===== config.mk =====
export PLATFORM = ihp-sg13g2
export DESIGN_NAME = chan_arb_fifo
export DESIGN_NICKNAME = d
export VERILOG_FILES = /design/src/rtl/chan_arb_fifo.sv
export SDC_FILE = /design/constraint.sdc
export NUM_CORES = 1
export LEC_CHECK = 0
export BUFFER_PORTS_ARGS = -buffer_cell sg13g2_buf_2
export CORE_ASPECT_RATIO = 1.2
export CORE_UTILIZATION = 40
export CTS_BUF_LIST = sg13g2_buf_4 sg13g2_buf_8
export DETAILED_ROUTE_END_ITERATION = 8
export PLACE_DENSITY = 0.67
export SYNTH_ARGS = -nofsm -noshare
export SYNTH_HDL_FRONTEND = slang
export SYNTH_SLANG_ARGS = --single-unit
export TNS_END_PERCENT = 30

===== constraint.sdc =====
create_clock -name clk -period 1.55 [get_ports clk]
set_input_delay 0.0775 -clock clk [delete_from_list [all_inputs] [get_ports clk]]
set_output_delay 0.0775 -clock clk [all_outputs]
set_load 0.02 [all_outputs]

===== src/rtl/chan_arb_fifo.sv =====
// chan_arb_fifo: NCHAN independent FIFOs (DEPTH words each) feeding one
// registered output through an arbiter.
//
// Build option: define CHAN_ARB_FIFO_RR_EN for round-robin arbitration
// (search restarts just after the last granted channel). Left undefined,
// the lowest-indexed non-empty channel always wins and there is no
// arbiter pointer state.
//
// Handshake rule (both sides): a word crosses an interface at a rising
// edge where valid and ready are both 1. in_ready depends only on
// registered state (ready_en and the channel count), never on out_ready
// or in_valid. out_valid/out_data/out_chan come straight from flops and
// hold steady while out_valid=1 and out_ready=0.
`timescale 1ns/1ps
module chan_arb_fifo #(
  parameter int INWIDTH = 8,
  parameter int DEPTH   = 4,
  parameter int NCHAN   = 2
) (
  input  logic                                        clk,
  input  logic                                        rst_n,
  input  logic [NCHAN*INWIDTH-1:0]                    in_data,
  input  logic [NCHAN-1:0]                            in_valid,
  output logic [NCHAN-1:0]                            in_ready,
  output logic [INWIDTH-1:0]                          out_data,
  output logic [((NCHAN > 1) ? $clog2(NCHAN) : 1)-1:0] out_chan,
  output logic                                        out_valid,
  input  logic                                        out_ready
);

  localparam int CW = (NCHAN > 1) ? $clog2(NCHAN) : 1;
  localparam int AW = $clog2(DEPTH);
  localparam logic [AW:0] FULL_CNT = (AW+1)'(DEPTH);

  // Input side is held off until the first edge after reset release.
  logic                     ready_en;
  logic [NCHAN-1:0]         push;
  logic [NCHAN-1:0]         pop;
  logic [NCHAN-1:0]         nonempty;
  logic [NCHAN*INWIDTH-1:0] head_flat;
  logic [CW-1:0]            grant;
  logic                     any_ne;
  logic                     load;
  logic [INWIDTH-1:0]       head_sel;

  // ready_en drops asynchronously with reset and rises on the first edge after.
  always_ff @(posedge clk or negedge rst_n) begin
    if (!rst_n) begin
      ready_en <= 1'b0;
    end else begin
      ready_en <= 1'b1;
    end
  end

  // Per-channel storage, pointers and occupancy.
  for (genvar c = 0; c < NCHAN; c++) begin : g_chan
    logic [INWIDTH-1:0] mem [DEPTH];
    logic [AW-1:0]      wr_ptr;
    logic [AW-1:0]      rd_ptr;
    logic [AW:0]        count;
    logic               rdy;

    // Full is judged on the pre-edge count, so a pop on a full channel
    // does not open room for a push in the same cycle.
    assign rdy         = ready_en & (count != FULL_CNT);
    assign in_ready[c] = rdy;
    assign push[c]     = in_valid[c] & rdy;
    assign nonempty[c] = (count != '0);
    assign head_flat[c*INWIDTH +: INWIDTH] = mem[rd_ptr];

    // Storage write; contents need no reset since count gates every read.
    always_ff @(posedge clk) begin
      if (push[c]) begin
        mem[wr_ptr] <= in_data[c*INWIDTH +: INWIDTH];
      end
    end

    // Pointers wrap naturally (DEPTH is a power of two); count tracks push/pop.
    always_ff @(posedge clk or negedge rst_n) begin
      if (!rst_n) begin
        wr_ptr <= '0;
        rd_ptr <= '0;
        count  <= '0;
      end else begin
        if (push[c]) begin
          wr_ptr <= wr_ptr + AW'(1);
        end
        if (pop[c]) begin
          rd_ptr <= rd_ptr + AW'(1);
        end
        case ({push[c], pop[c]})
          2'b10:   count <= count + (AW+1)'(1);
          2'b01:   count <= count - (AW+1)'(1);
          default: count <= count;
        endcase
      end
    end
  end

`ifdef CHAN_ARB_FIFO_RR_EN
  logic [CW-1:0]    rr_ptr;
  logic [NCHAN-1:0] ne_rot;
  logic [CW-1:0]    offset;
  logic [CW:0]      gsum;
  logic [CW:0]      rr_nxt;

  // Round-robin: rotate the request vector so rr_ptr sits at bit 0, pick the
  // lowest set bit, then map the offset back to a channel number.
  always_comb begin
    ne_rot = NCHAN'({nonempty, nonempty} >> rr_ptr);
    offset = '0;
    any_ne = 1'b0;
    for (int i = 0; i < NCHAN; i++) begin
      if (!any_ne && ne_rot[i]) begin
        offset = CW'(i);
        any_ne = 1'b1;
      end
    end
    gsum = {1'b0, rr_ptr} + {1'b0, offset};
    if (gsum >= (CW+1)'(NCHAN)) begin
      gsum = gsum - (CW+1)'(NCHAN);
    end
    grant = gsum[CW-1:0];
  end

  // Next search starts one past the channel just granted, modulo NCHAN.
  always_comb begin
    rr_nxt = {1'b0, grant} + (CW+1)'(1);
    if (rr_nxt >= (CW+1)'(NCHAN)) begin
      rr_nxt = '0;
    end
  end

  // Arbiter pointer advances only when a word is actually taken.
  always_ff @(posedge clk or negedge rst_n) begin
    if (!rst_n) begin
      rr_ptr <= '0;
    end else if (load) begin
      rr_ptr <= rr_nxt[CW-1:0];
    end
  end
`else
  // Fixed priority: lowest-indexed non-empty channel wins.
  always_comb begin
    grant  = '0;
    any_ne = 1'b0;
    for (int i = 0; i < NCHAN; i++) begin
      if (!any_ne && nonempty[i]) begin
        grant  = CW'(i);
        any_ne = 1'b1;
      end
    end
  end
`endif

  // Output register takes a new word when empty or being drained this edge.
  assign load = (!out_valid || out_ready) && any_ne;

  // Pop strobe to the granted channel and mux of its head word.
  always_comb begin
    pop      = '0;
    head_sel = '0;
    for (int i = 0; i < NCHAN; i++) begin
      if (grant == CW'(i)) begin
        pop[i]   = load;
        head_sel = head_flat[i*INWIDTH +: INWIDTH];
      end
    end
  end

  // Registered output stage: load, hold under backpressure, or go idle.
  always_ff @(posedge clk or negedge rst_n) begin
    if (!rst_n) begin
      out_valid <= 1'b0;
      out_data  <= '0;
      out_chan  <= '0;
    end else if (load) begin
      out_valid <= 1'b1;
      out_data  <= head_sel;
      out_chan  <= grant;
    end else if (out_ready) begin
      out_valid <= 1'b0;
    end
  end

endmodule


# Word level (Yosys, flattened, before mapping)
# Memory sizes are Yosys's and may differ from the RTL's.
# Index checks and enable logic that the tools add are counted.
# W data, S select, Z words.
# totals
reg_bits	25
ram_bits	64
out_inout_bits	12
elab_cells	54
n_memories	2
# op_classes
n_addsub	8
n_eq_ne	6
mux	14
bitwise	4
n_reduce_logical	10
# mem_list
memory	depth	word_bits	rd	rd_clocked_by_memory_dff	write_ports	line_no	rtl
g_chan[0].mem	4	8	1	0	1	57	logic [INWIDTH-1:0] mem [DEPTH];
g_chan[1].mem	4	8	1	0	1	57	
# ops
op	count
$pmux W3 S2	2
$mux W1	11
$add A2 B1 Y2 const B	4
$mux W8	1
$add A3 B1 Y3 const B	2
$ne A3 B3 Y1 const B	2
$reduce_bool A2 Y1	3
$reduce_bool A3 Y1	2
$sub A3 B1 Y3 const B	2
$and A1 B1 Y1	4
$eq A2 B1 Y1 const B	2
$eq A2 B2 Y1 const B	2
$logic_and A1 B1 Y1	2
$logic_not A1 Y1	2
$logic_or A1 B1 Y1	1

# Longest topological paths before layout
# Gate-level depths: netlist (run 1).
# logic_depth
depth_word	9
depth_mapped	6
mapped_depth_nobuf	4

# Least setup slack after synthesis (run 1)
# No wires, ideal clock.
# synth_path
path_kind	reg2reg
startpoint	reg g_chan[0].count[0]
endpoint	mem g_chan[0].mem[0][0]
setup_ns	0.122
arrival_ns	0.909
required_time_ns	1.428
path_slack_ns	0.520
path_stages_with_launch	6
n_path_buf	1
synth_period_minus_slack_ns	1.030
cell_sequence	dfrbpq_1 buf_16 nor2_2 a21o_1 nor3_2 mux2_1
# synth_between
elab_chain_len	5
# synth_rtl
item	line_no	rtl
start, declared	60	logic [AW:0] count;
start signal, assigned	92	2'b10: count <= count + (AW+1)'(1);
start signal, assigned	93	2'b01: count <= count - (AW+1)'(1);
start signal, assigned	94	default: count <= count;
$ne A3 B3 Y1	65	assign rdy = ready_en & (count != FULL_CNT);
$and A1 B1 Y1	65	
$and A1 B1 Y1	67	assign push[c] = in_valid[c] & rdy;
$mux W1	73	if (push[c]) begin
$mux W1 (implied by the code)	74	mem[wr_ptr] <= in_data[c*INWIDTH +: INWIDTH];
end, declared	57	
# Every way passes these cells.

# Worst setup path in the final report (run 1)
# layout_path
startpoint	reg g_chan[1].count[0]
endpoint	mem g_chan[1].mem[2][6]
# layout_between
elab_chain_len	5
# layout_rtl
item	line_no
start, declared	60
start signal, assigned	92
start signal, assigned	93
start signal, assigned	94
$ne A3 B3 Y1	65
$and A1 B1 Y1	65
$and A1 B1 Y1	67
$mux W1	73
$mux W1 (implied by the code)	74
end, declared	57
# Every way passes these cells.

==> results.py, run 1 <==
metrics = {
    "floorplan": {
        "fp.coreArea_mm2": 0.0184,
        "ios": 33,
        "die-height_um": 185,
        "row_count": 39,
        "die_w_um": 160,
        "start_util_pct": 40.8,
        "dieArea_mm2": 0.0296,
        "n_tap_cell": 0,
    },
    "timing": {
        "fin_crit_ps": 1360,
        "hold_violations": 0,
        "finalMaxSlewViolations": 0,
        "setup-tns-final_ps": 0,
        "tightestPinTransition_ps": 519,
        "period_share_pct": 87.6,
        "setup_viol": 0,
        "hold_slack_ps": 63.7,
        "rsz0062_at_grt": "false",
        "drv_fanout": 1,
        "timing.fmax_ghz": 0.737,
        "relSlewSlack_pct": 79.3,
        "fin_worst_skew_ps": 8.45,
    },
    "clock_network": {
        "clk_latency_ps": 230,
        "clk_pin_slew_ps": 30,
        "cts_tree": "done",
        "clock_path_buffers": 2,
        "cts_resized": 0,
        "cts_buffers": 17,
        "cts_root_buf": "buf_8",
        "ctsHoldBuffers": 0,
        "cts.sinks": 89,
        "h-tree-depth": 4,
        "cts_setup_buffers": 0,
    },
    "synthesis": {
        "postSynthCellCount": 300,
        "yosys.cell_count.top_type": "dfrbpq_1",
        "synth_cell_types": 33,
        "synth_largest_area_cell": "dfrbpq_1",
        "synthTopCellsByCount": "dfrbpq_1, mux2_1, nand2_1, mux4_1, a21oi_1",
        "synth_top_area_share_pct": 58.0,
        "synth_warnings": 1,
        "ys.flop_type": "dfrbpq_1",
        "ys_ff_latch": 89,
        "synthTopCellsByArea": "dfrbpq_1, mux2_1, mux4_1, nand2_1, a21oi_1",
        "synth_area_per_cell_um2": 25.0,
        "synth.cell_area_mm2": 0.00751,
        "synth-seq-area-share_pct": 58.0,
    },
    "global_route": {
        "grt_pass1_vias": 2735,
        "grt_max_degree": 17,
        "antenna_found_initial": 0,
        "grt_pass1_wl_mm": 18.0,
        "grt-ovfl-total": 0,
        "grtUsageTotal_pct": 5.49,
    },
    "placement": {
        "detailedPlacementHpwl_mm": 8.58,
        "place_congestion": 0.474,
        "post-place-cells": 399,
        "portBuffers": 32,
    },
    "finish": {
        "final_core_utilization_pct": 46.9,
        "fin_nets": 439,
        "drive_gt1_share_pct": 15.1,
        "syn_to_final_growth_pct": 14.9,
        "finalNonFillerCells": 423,
        "n_antenna_cell": 0,
    },
    "drt": {
        "finalWirelength_mm": 11.3,
        "drc": 0,
        "routed_via_density": 5.84,
        "drt_first_pass_iters": 4,
        "first_iter_violations": 88,
        "vias": 2472,
        "ant_nets": 0,
        "routedWlPerCell_um": 26.6,
    },
    "setup_path": {
        "required_ps": 1660,
        "regToRegStartpoint": "g_chan[1].count[0]$_DFFE_PN0P_",
        "reg2reg_slack_ps": 190,
        "cp-start-kind": "flip-flop",
        "r2r-end": "g_chan[1].mem[2][6]$_DFFE_PP_",
        "end_kind": "flip-flop",
        "rr_worst_depth": 4,
        "crit_fanout": 8,
        "cp.arrival_ps": 1460,
        "worstSetupPathType": "reg2reg",
    },
    "min_path": {
        "hold-path-endpoint": "g_chan[0].mem[1][5]$_DFFE_PP_",
        "min_path_cells": 2,
        "hp-start": "in_data[5]",
        "hold_path_class": "in2reg",
    },
    "run_status": {
        "status": "finished with violations",
        "failed_checks": "fanout limit",
    },
    "power_and_ir_drop": {
        "powerDensity_mw_per_mm2": 1000,
        "total_leakage_power_nw": 663,
        "peakVddDrop_mv": 16.9,
    },
    "run": {
        "maxCapViolCount": 0,
    },
}
-- state kept, by name, summed over array words and instances (netlist names) --
register	cells
g_chan.mem	64
out_chan	1
g_chan.wr_ptr	4
out_valid	1
ready_en	1
g_chan.rd_ptr	4
g_chan.count	6
out_data	8
-- through the flow --
stage / area, µm² / power (mW) / worst slack [ps]
3_5_place_dp: 8190 / 7.33 / 159
5_1_grt: 8630 / 9.07 / 30.4
2_1_floorplan: 7980 / 6.79 / 520
4_1_cts: 8630 / 8.73 / 158
6_report: 8630 / 8.64 / 193
3_3_place_gp: 8190 / 7.24 / 197
-- worst max path at each step --
| stage | start | end | slack, ps | depth (start not counted) |
|---|---|---|---|---|
| after detailed placement | ready_en$_DFF_PN0_ | g_chan[1].mem[2][6]$_DFFE_PP_ | 160 | 4 |
| final | g_chan[1].count[0]$_DFFE_PN0P_ | g_chan[1].mem[2][6]$_DFFE_PP_ | 190 | 4 |
| after floorplan | g_chan[0].count[0]$_DFFE_PN0P_ | g_chan[0].mem[0][0]$_DFFE_PP_ | 520 | 5 |
| after global routing | g_chan[1].count[0]$_DFFE_PN0P_ | g_chan[1].mem[3][5]$_DFFE_PP_ | 30 | 4 |
| after global placement | ready_en$_DFF_PN0_ | g_chan[1].mem[2][6]$_DFFE_PP_ | 200 | 4 |
| after CTS | g_chan[1].count[0]$_DFFE_PN0P_ | g_chan[1].mem[2][6]$_DFFE_PP_ | 160 | 4 |
-- cell usage in the layout (no fill, tap or decap), types with 2 or more instances in the layout --
master / netlist / layout
dfrbpq_1: 89 / 89
mux2_1: 68 / 68
tiehi: 1 / 65
buf_2: 7 / 37
nand2_1: 22 / 22
buf_8: 3 / 17
mux4_1: 16 / 16
buf_1: 5 / 15
inv_1: 6 / 13
a21oi_1: 11 / 11
o21ai_1: 8 / 8
a22oi_1: 8 / 8
nand3_1: 7 / 7
nor2_1: 6 / 6
xnor2_1: 6 / 6
nor3_2: 5 / 5
nor3_1: 5 / 5
and3_1: 3 / 3
nor2b_1: 3 / 3
nand2_2: 2 / 2
nand3b_1: 2 / 2
or3_1: 2 / 2
a21o_1: 2 / 2
xor2_1: 2 / 2
and2_1: 2 / 2
-- cells by family (layout without fill, tap and decap cells) --
group / count (synthesis) / count (layout) / synth area share (%)
compound gates: 30 / 30 / 3.98
xor+xnor: 8 / 8 / 1.55
buf+inv: 24 / 83 / 3.69
flops: 89 / 89 / 58.0
mux: 84 / 84 / 24.5
other cells: 1 / 65 / 0.0966
simple gates: 64 / 64 / 8.11
-- area by class of cell --
class / instances / area [µm²]
clock buffers: 17 / 401
clock inverters: 7 / 38.1
multi-input cells: 186 / 2870
inverters: 6 / 32.7
tie cells: 65 / 472
repair buffers: 53 / 459
flip-flops and latches: 89 / 4360
fillers: 1027 / 9770
-- per-layer routing --
| layer | global-route usage (%) | wire length (µm) |
|---|---|---|
| Metal2 | 14.2 | 6370 |
| Metal3 | 8.47 | 4790 |
| Metal4 | 0 | 100 |
| Metal5 | 0 | 0 |
-- power by group --
part	switching [mW]	internal, mW
Combinational	0.867	1.29
Clock	0.571	0.812
Sequential	0.470	4.63
Total	1.91	6.73
-- worst max-delay path, cell delays in order (launching register included) --
cell	delay (ps)
dfrbpq_1	250
nor2_1	100
a21oi_1	170
nand3b_1	470
mux2_1	240
No activity file was read; power rests on OpenSTA's default activity.
==> run 2: changes to the inputs <==
--- a/config.mk
+++ b/config.mk
@@ -5,12 +5,14 @@
 export SDC_FILE = /design/constraint.sdc
 export NUM_CORES = 1
 export LEC_CHECK = 0
+export ABC_CLOCK_PERIOD_IN_PS = 1550
 export BUFFER_PORTS_ARGS = -buffer_cell sg13g2_buf_2
 export CORE_ASPECT_RATIO = 1.2
 export CORE_UTILIZATION = 40
 export CTS_BUF_LIST = sg13g2_buf_4 sg13g2_buf_8
 export DETAILED_ROUTE_END_ITERATION = 8
 export PLACE_DENSITY = 0.67
+export REMOVE_ABC_BUFFERS = 1
 export SYNTH_ARGS = -nofsm -noshare
 export SYNTH_HDL_FRONTEND = slang
 export SYNTH_SLANG_ARGS = --single-unit
==> run 2 against run 1 <==
Effect of this change: the run still ends with fanout limit unresolved; sequential power about the same; sequential share of layout area increased by 0.085 points; core utilization decreased by 0.079 points; critical path type unchanged; clock power about the same; design area decreased by 0.17%; critical path depth unchanged; register-to-register slack got worse by 30 ps; global-route usage about the same; via count decreased by 0.40%; total power about the same; maximum frequency decreased by 1.9%; non-clock buffer count decreased by 2.
==> results.py, run 2 (synthesis results as in run 1) <==
metrics = {
    "timing": {
        "setup_viol": 0,
        "fin_crit_ps": 1380,
        "setup-tns-final_ps": 0,
        "period_share_pct": 89.3,
        "relSlewSlack_pct": 78.5,
        "fin_worst_skew_ps": 6.75,
        "tightestPinTransition_ps": 540,
        "finalMaxSlewViolations": 0,
        "hold_violations": 0,
        "drv_fanout": 1,
        "rsz0062_at_grt": "false",
        "timing.fmax_ghz": 0.723,
    },
    "setup_path": {
        "regToRegStartpoint": "g_chan[1].count[0]$_DFFE_PN0P_",
        "critPathTopFamily": "simple AND/OR/NAND/NOR gates",
        "r2r-end": "g_chan[1].mem[3][6]$_DFFE_PP_",
        "crit_chain": "nor2_1 -> a21oi_1 -> nand3_1 -> mux2_1",
        "cp-start-kind": "flip-flop",
        "cp-endpoint": "g_chan[1].mem[3][6]$_DFFE_PP_",
        "path_buf_inv": 0,
        "crit_start": "g_chan[1].count[0]$_DFFE_PN0P_",
        "slowest_stage": "nand3_1",
        "end_kind": "flip-flop",
        "crit_fanout": 8,
        "cpPeakStageDelay_ps": 490,
        "reg2reg_slack_ps": 170,
        "required_ps": 1660,
        "cp.arrival_ps": 1490,
        "rr_worst_depth": 4,
        "worstSetupPathDepth": 4,
        "worstSetupPathType": "reg2reg",
    },
    "clock_network": {
        "clk_pin_slew_ps": 30,
        "h-tree-depth": 4,
        "clk_latency_ps": 230,
        "cts_root_buf": "buf_8",
        "clock_path_buffers": 2,
        "ctsHoldBuffers": 0,
        "cts_setup_buffers": 0,
        "cts_buffers": 17,
        "cts_tree": "done",
        "cts.sinks": 89,
        "cts_resized": 0,
    },
    "drt": {
        "first_iter_violations": 127,
        "routedWlPerCell_um": 26.5,
        "routed_via_density": 5.85,
        "route.layer.metal2.wl_mm": 6.16,
        "wl_metal3_mm": 4.90,
        "ant_nets": 0,
        "dr_wl_metal4_um": 90,
        "drc": 0,
        "drt_first_pass_iters": 4,
        "finalWirelength_mm": 11.2,
        "vias": 2462,
    },
    "finish": {
        "drive_gt1_share_pct": 15.2,
        "final_common_cell": "dfrbpq_1",
        "top_register": "g_chan.mem",
        "fin_nets": 437,
        "n_antenna_cell": 0,
        "reg_top3": "g_chan.mem (64), out_data (8), g_chan.count (6)",
        "syn_to_final_growth_pct": 14.7,
        "final_cell_mix": "dfrbpq_1, mux2_1, tiehi, buf_2, nand2_1",
        "largest_reg_flops": 64,
    },
    "run": {
        "maxCapViolCount": 0,
    },
    "global_route": {
        "grt_pass1_vias": 2724,
        "grtUsageTotal_pct": 5.52,
        "grt_pass1_wl_mm": 17.9,
        "grt-ovfl-total": 0,
        "antenna_found_initial": 0,
        "grt_max_degree": 17,
    },
    "min_path": {
        "min_path_cells": 2,
        "hold_path_class": "in2reg",
        "hp-start": "in_data[6]",
    },
    "placement": {
        "place_congestion": 0.479,
        "portBuffers": 32,
        "detailedPlacementHpwl_mm": 8.28,
    },
    "power_and_ir_drop": {
        "total_power_mw": 8.64,
        "total_leakage_power_nw": 661,
        "powerDensity_mw_per_mm2": 1000,
        "peakVddDrop_mv": 16.7,
    },
    "floorplan": {
        "n_tap_cell": 0,
        "ios": 33,
        "dieArea_mm2": 0.0296,
        "start_util_pct": 40.8,
        "fp.coreArea_mm2": 0.0184,
        "row_count": 39,
        "die-height_um": 185,
        "die_w_um": 160,
    },
    "run_status": {
        "status": "finished with violations",
        "failed_checks": "fanout limit",
    },
}
-- run 2: cell count changes in the layout (fill, tap and decap cells not counted), sizes merged --
cell | before | now
buf | 70 | 68
-- run 2: layout make-up --
cell class	count	area [µm²]
Clock buffer	17	401
Timing Repair Buffer	51	445
Fill cell	1041	9780
Multi-Input combinational cell	186	2870
Tie cell	65	472
Clock inverter	7	38.1
Inverter	6	32.7
Sequential cell	89	4360
-- run 2: through the flow --
stage                     cells  area, µm²  utilization (%)  setup WS, ps  hold WS (ps)
after CTS                   421       8620             46.8           140          45.0
after global placement      397       8180             44.4           183           273
after floorplan             346       7730                -           423           175
after detailed placement    397       8180             44.4           160           281
final                       421       8620             46.8           167          60.6
after global routing        421       8620             46.8          47.0          36.5
-- run 2: how the worst min path moves through the flow --
stage	to	slack (ps)
detailed placement	out_chan$_DFFE_PN0P_	280
CTS	g_chan[1].mem[2][5]$_DFFE_PP_	40
finish	g_chan[0].mem[2][6]$_DFFE_PP_	60
global placement	out_chan$_DFFE_PN0P_	270
global route	g_chan[0].mem[2][3]$_DFFE_PP_	40
floorplan	g_chan[0].count[0]$_DFFE_PN0P_	170
-- run 2: report_power, final --
part / total (mW) / internal (mW) / switching (mW)
Clock: 1.38 / 0.812 / 0.571
Combinational: 2.14 / 1.29 / 0.846
Sequential: 5.12 / 4.63 / 0.489
Total: 8.64 / 6.73 / 1.91
-- run 2: metal layers --
layer | vias up | share of wire [%] | GRT usage (%)
Metal2 | 1097 | 55 | 14.1
Metal3 | 17 | 44 | 8.67
Metal5 | - | 0 | 0
Metal1 | 1348 | - | -
Metal4 | 0 | 0.81 | 0
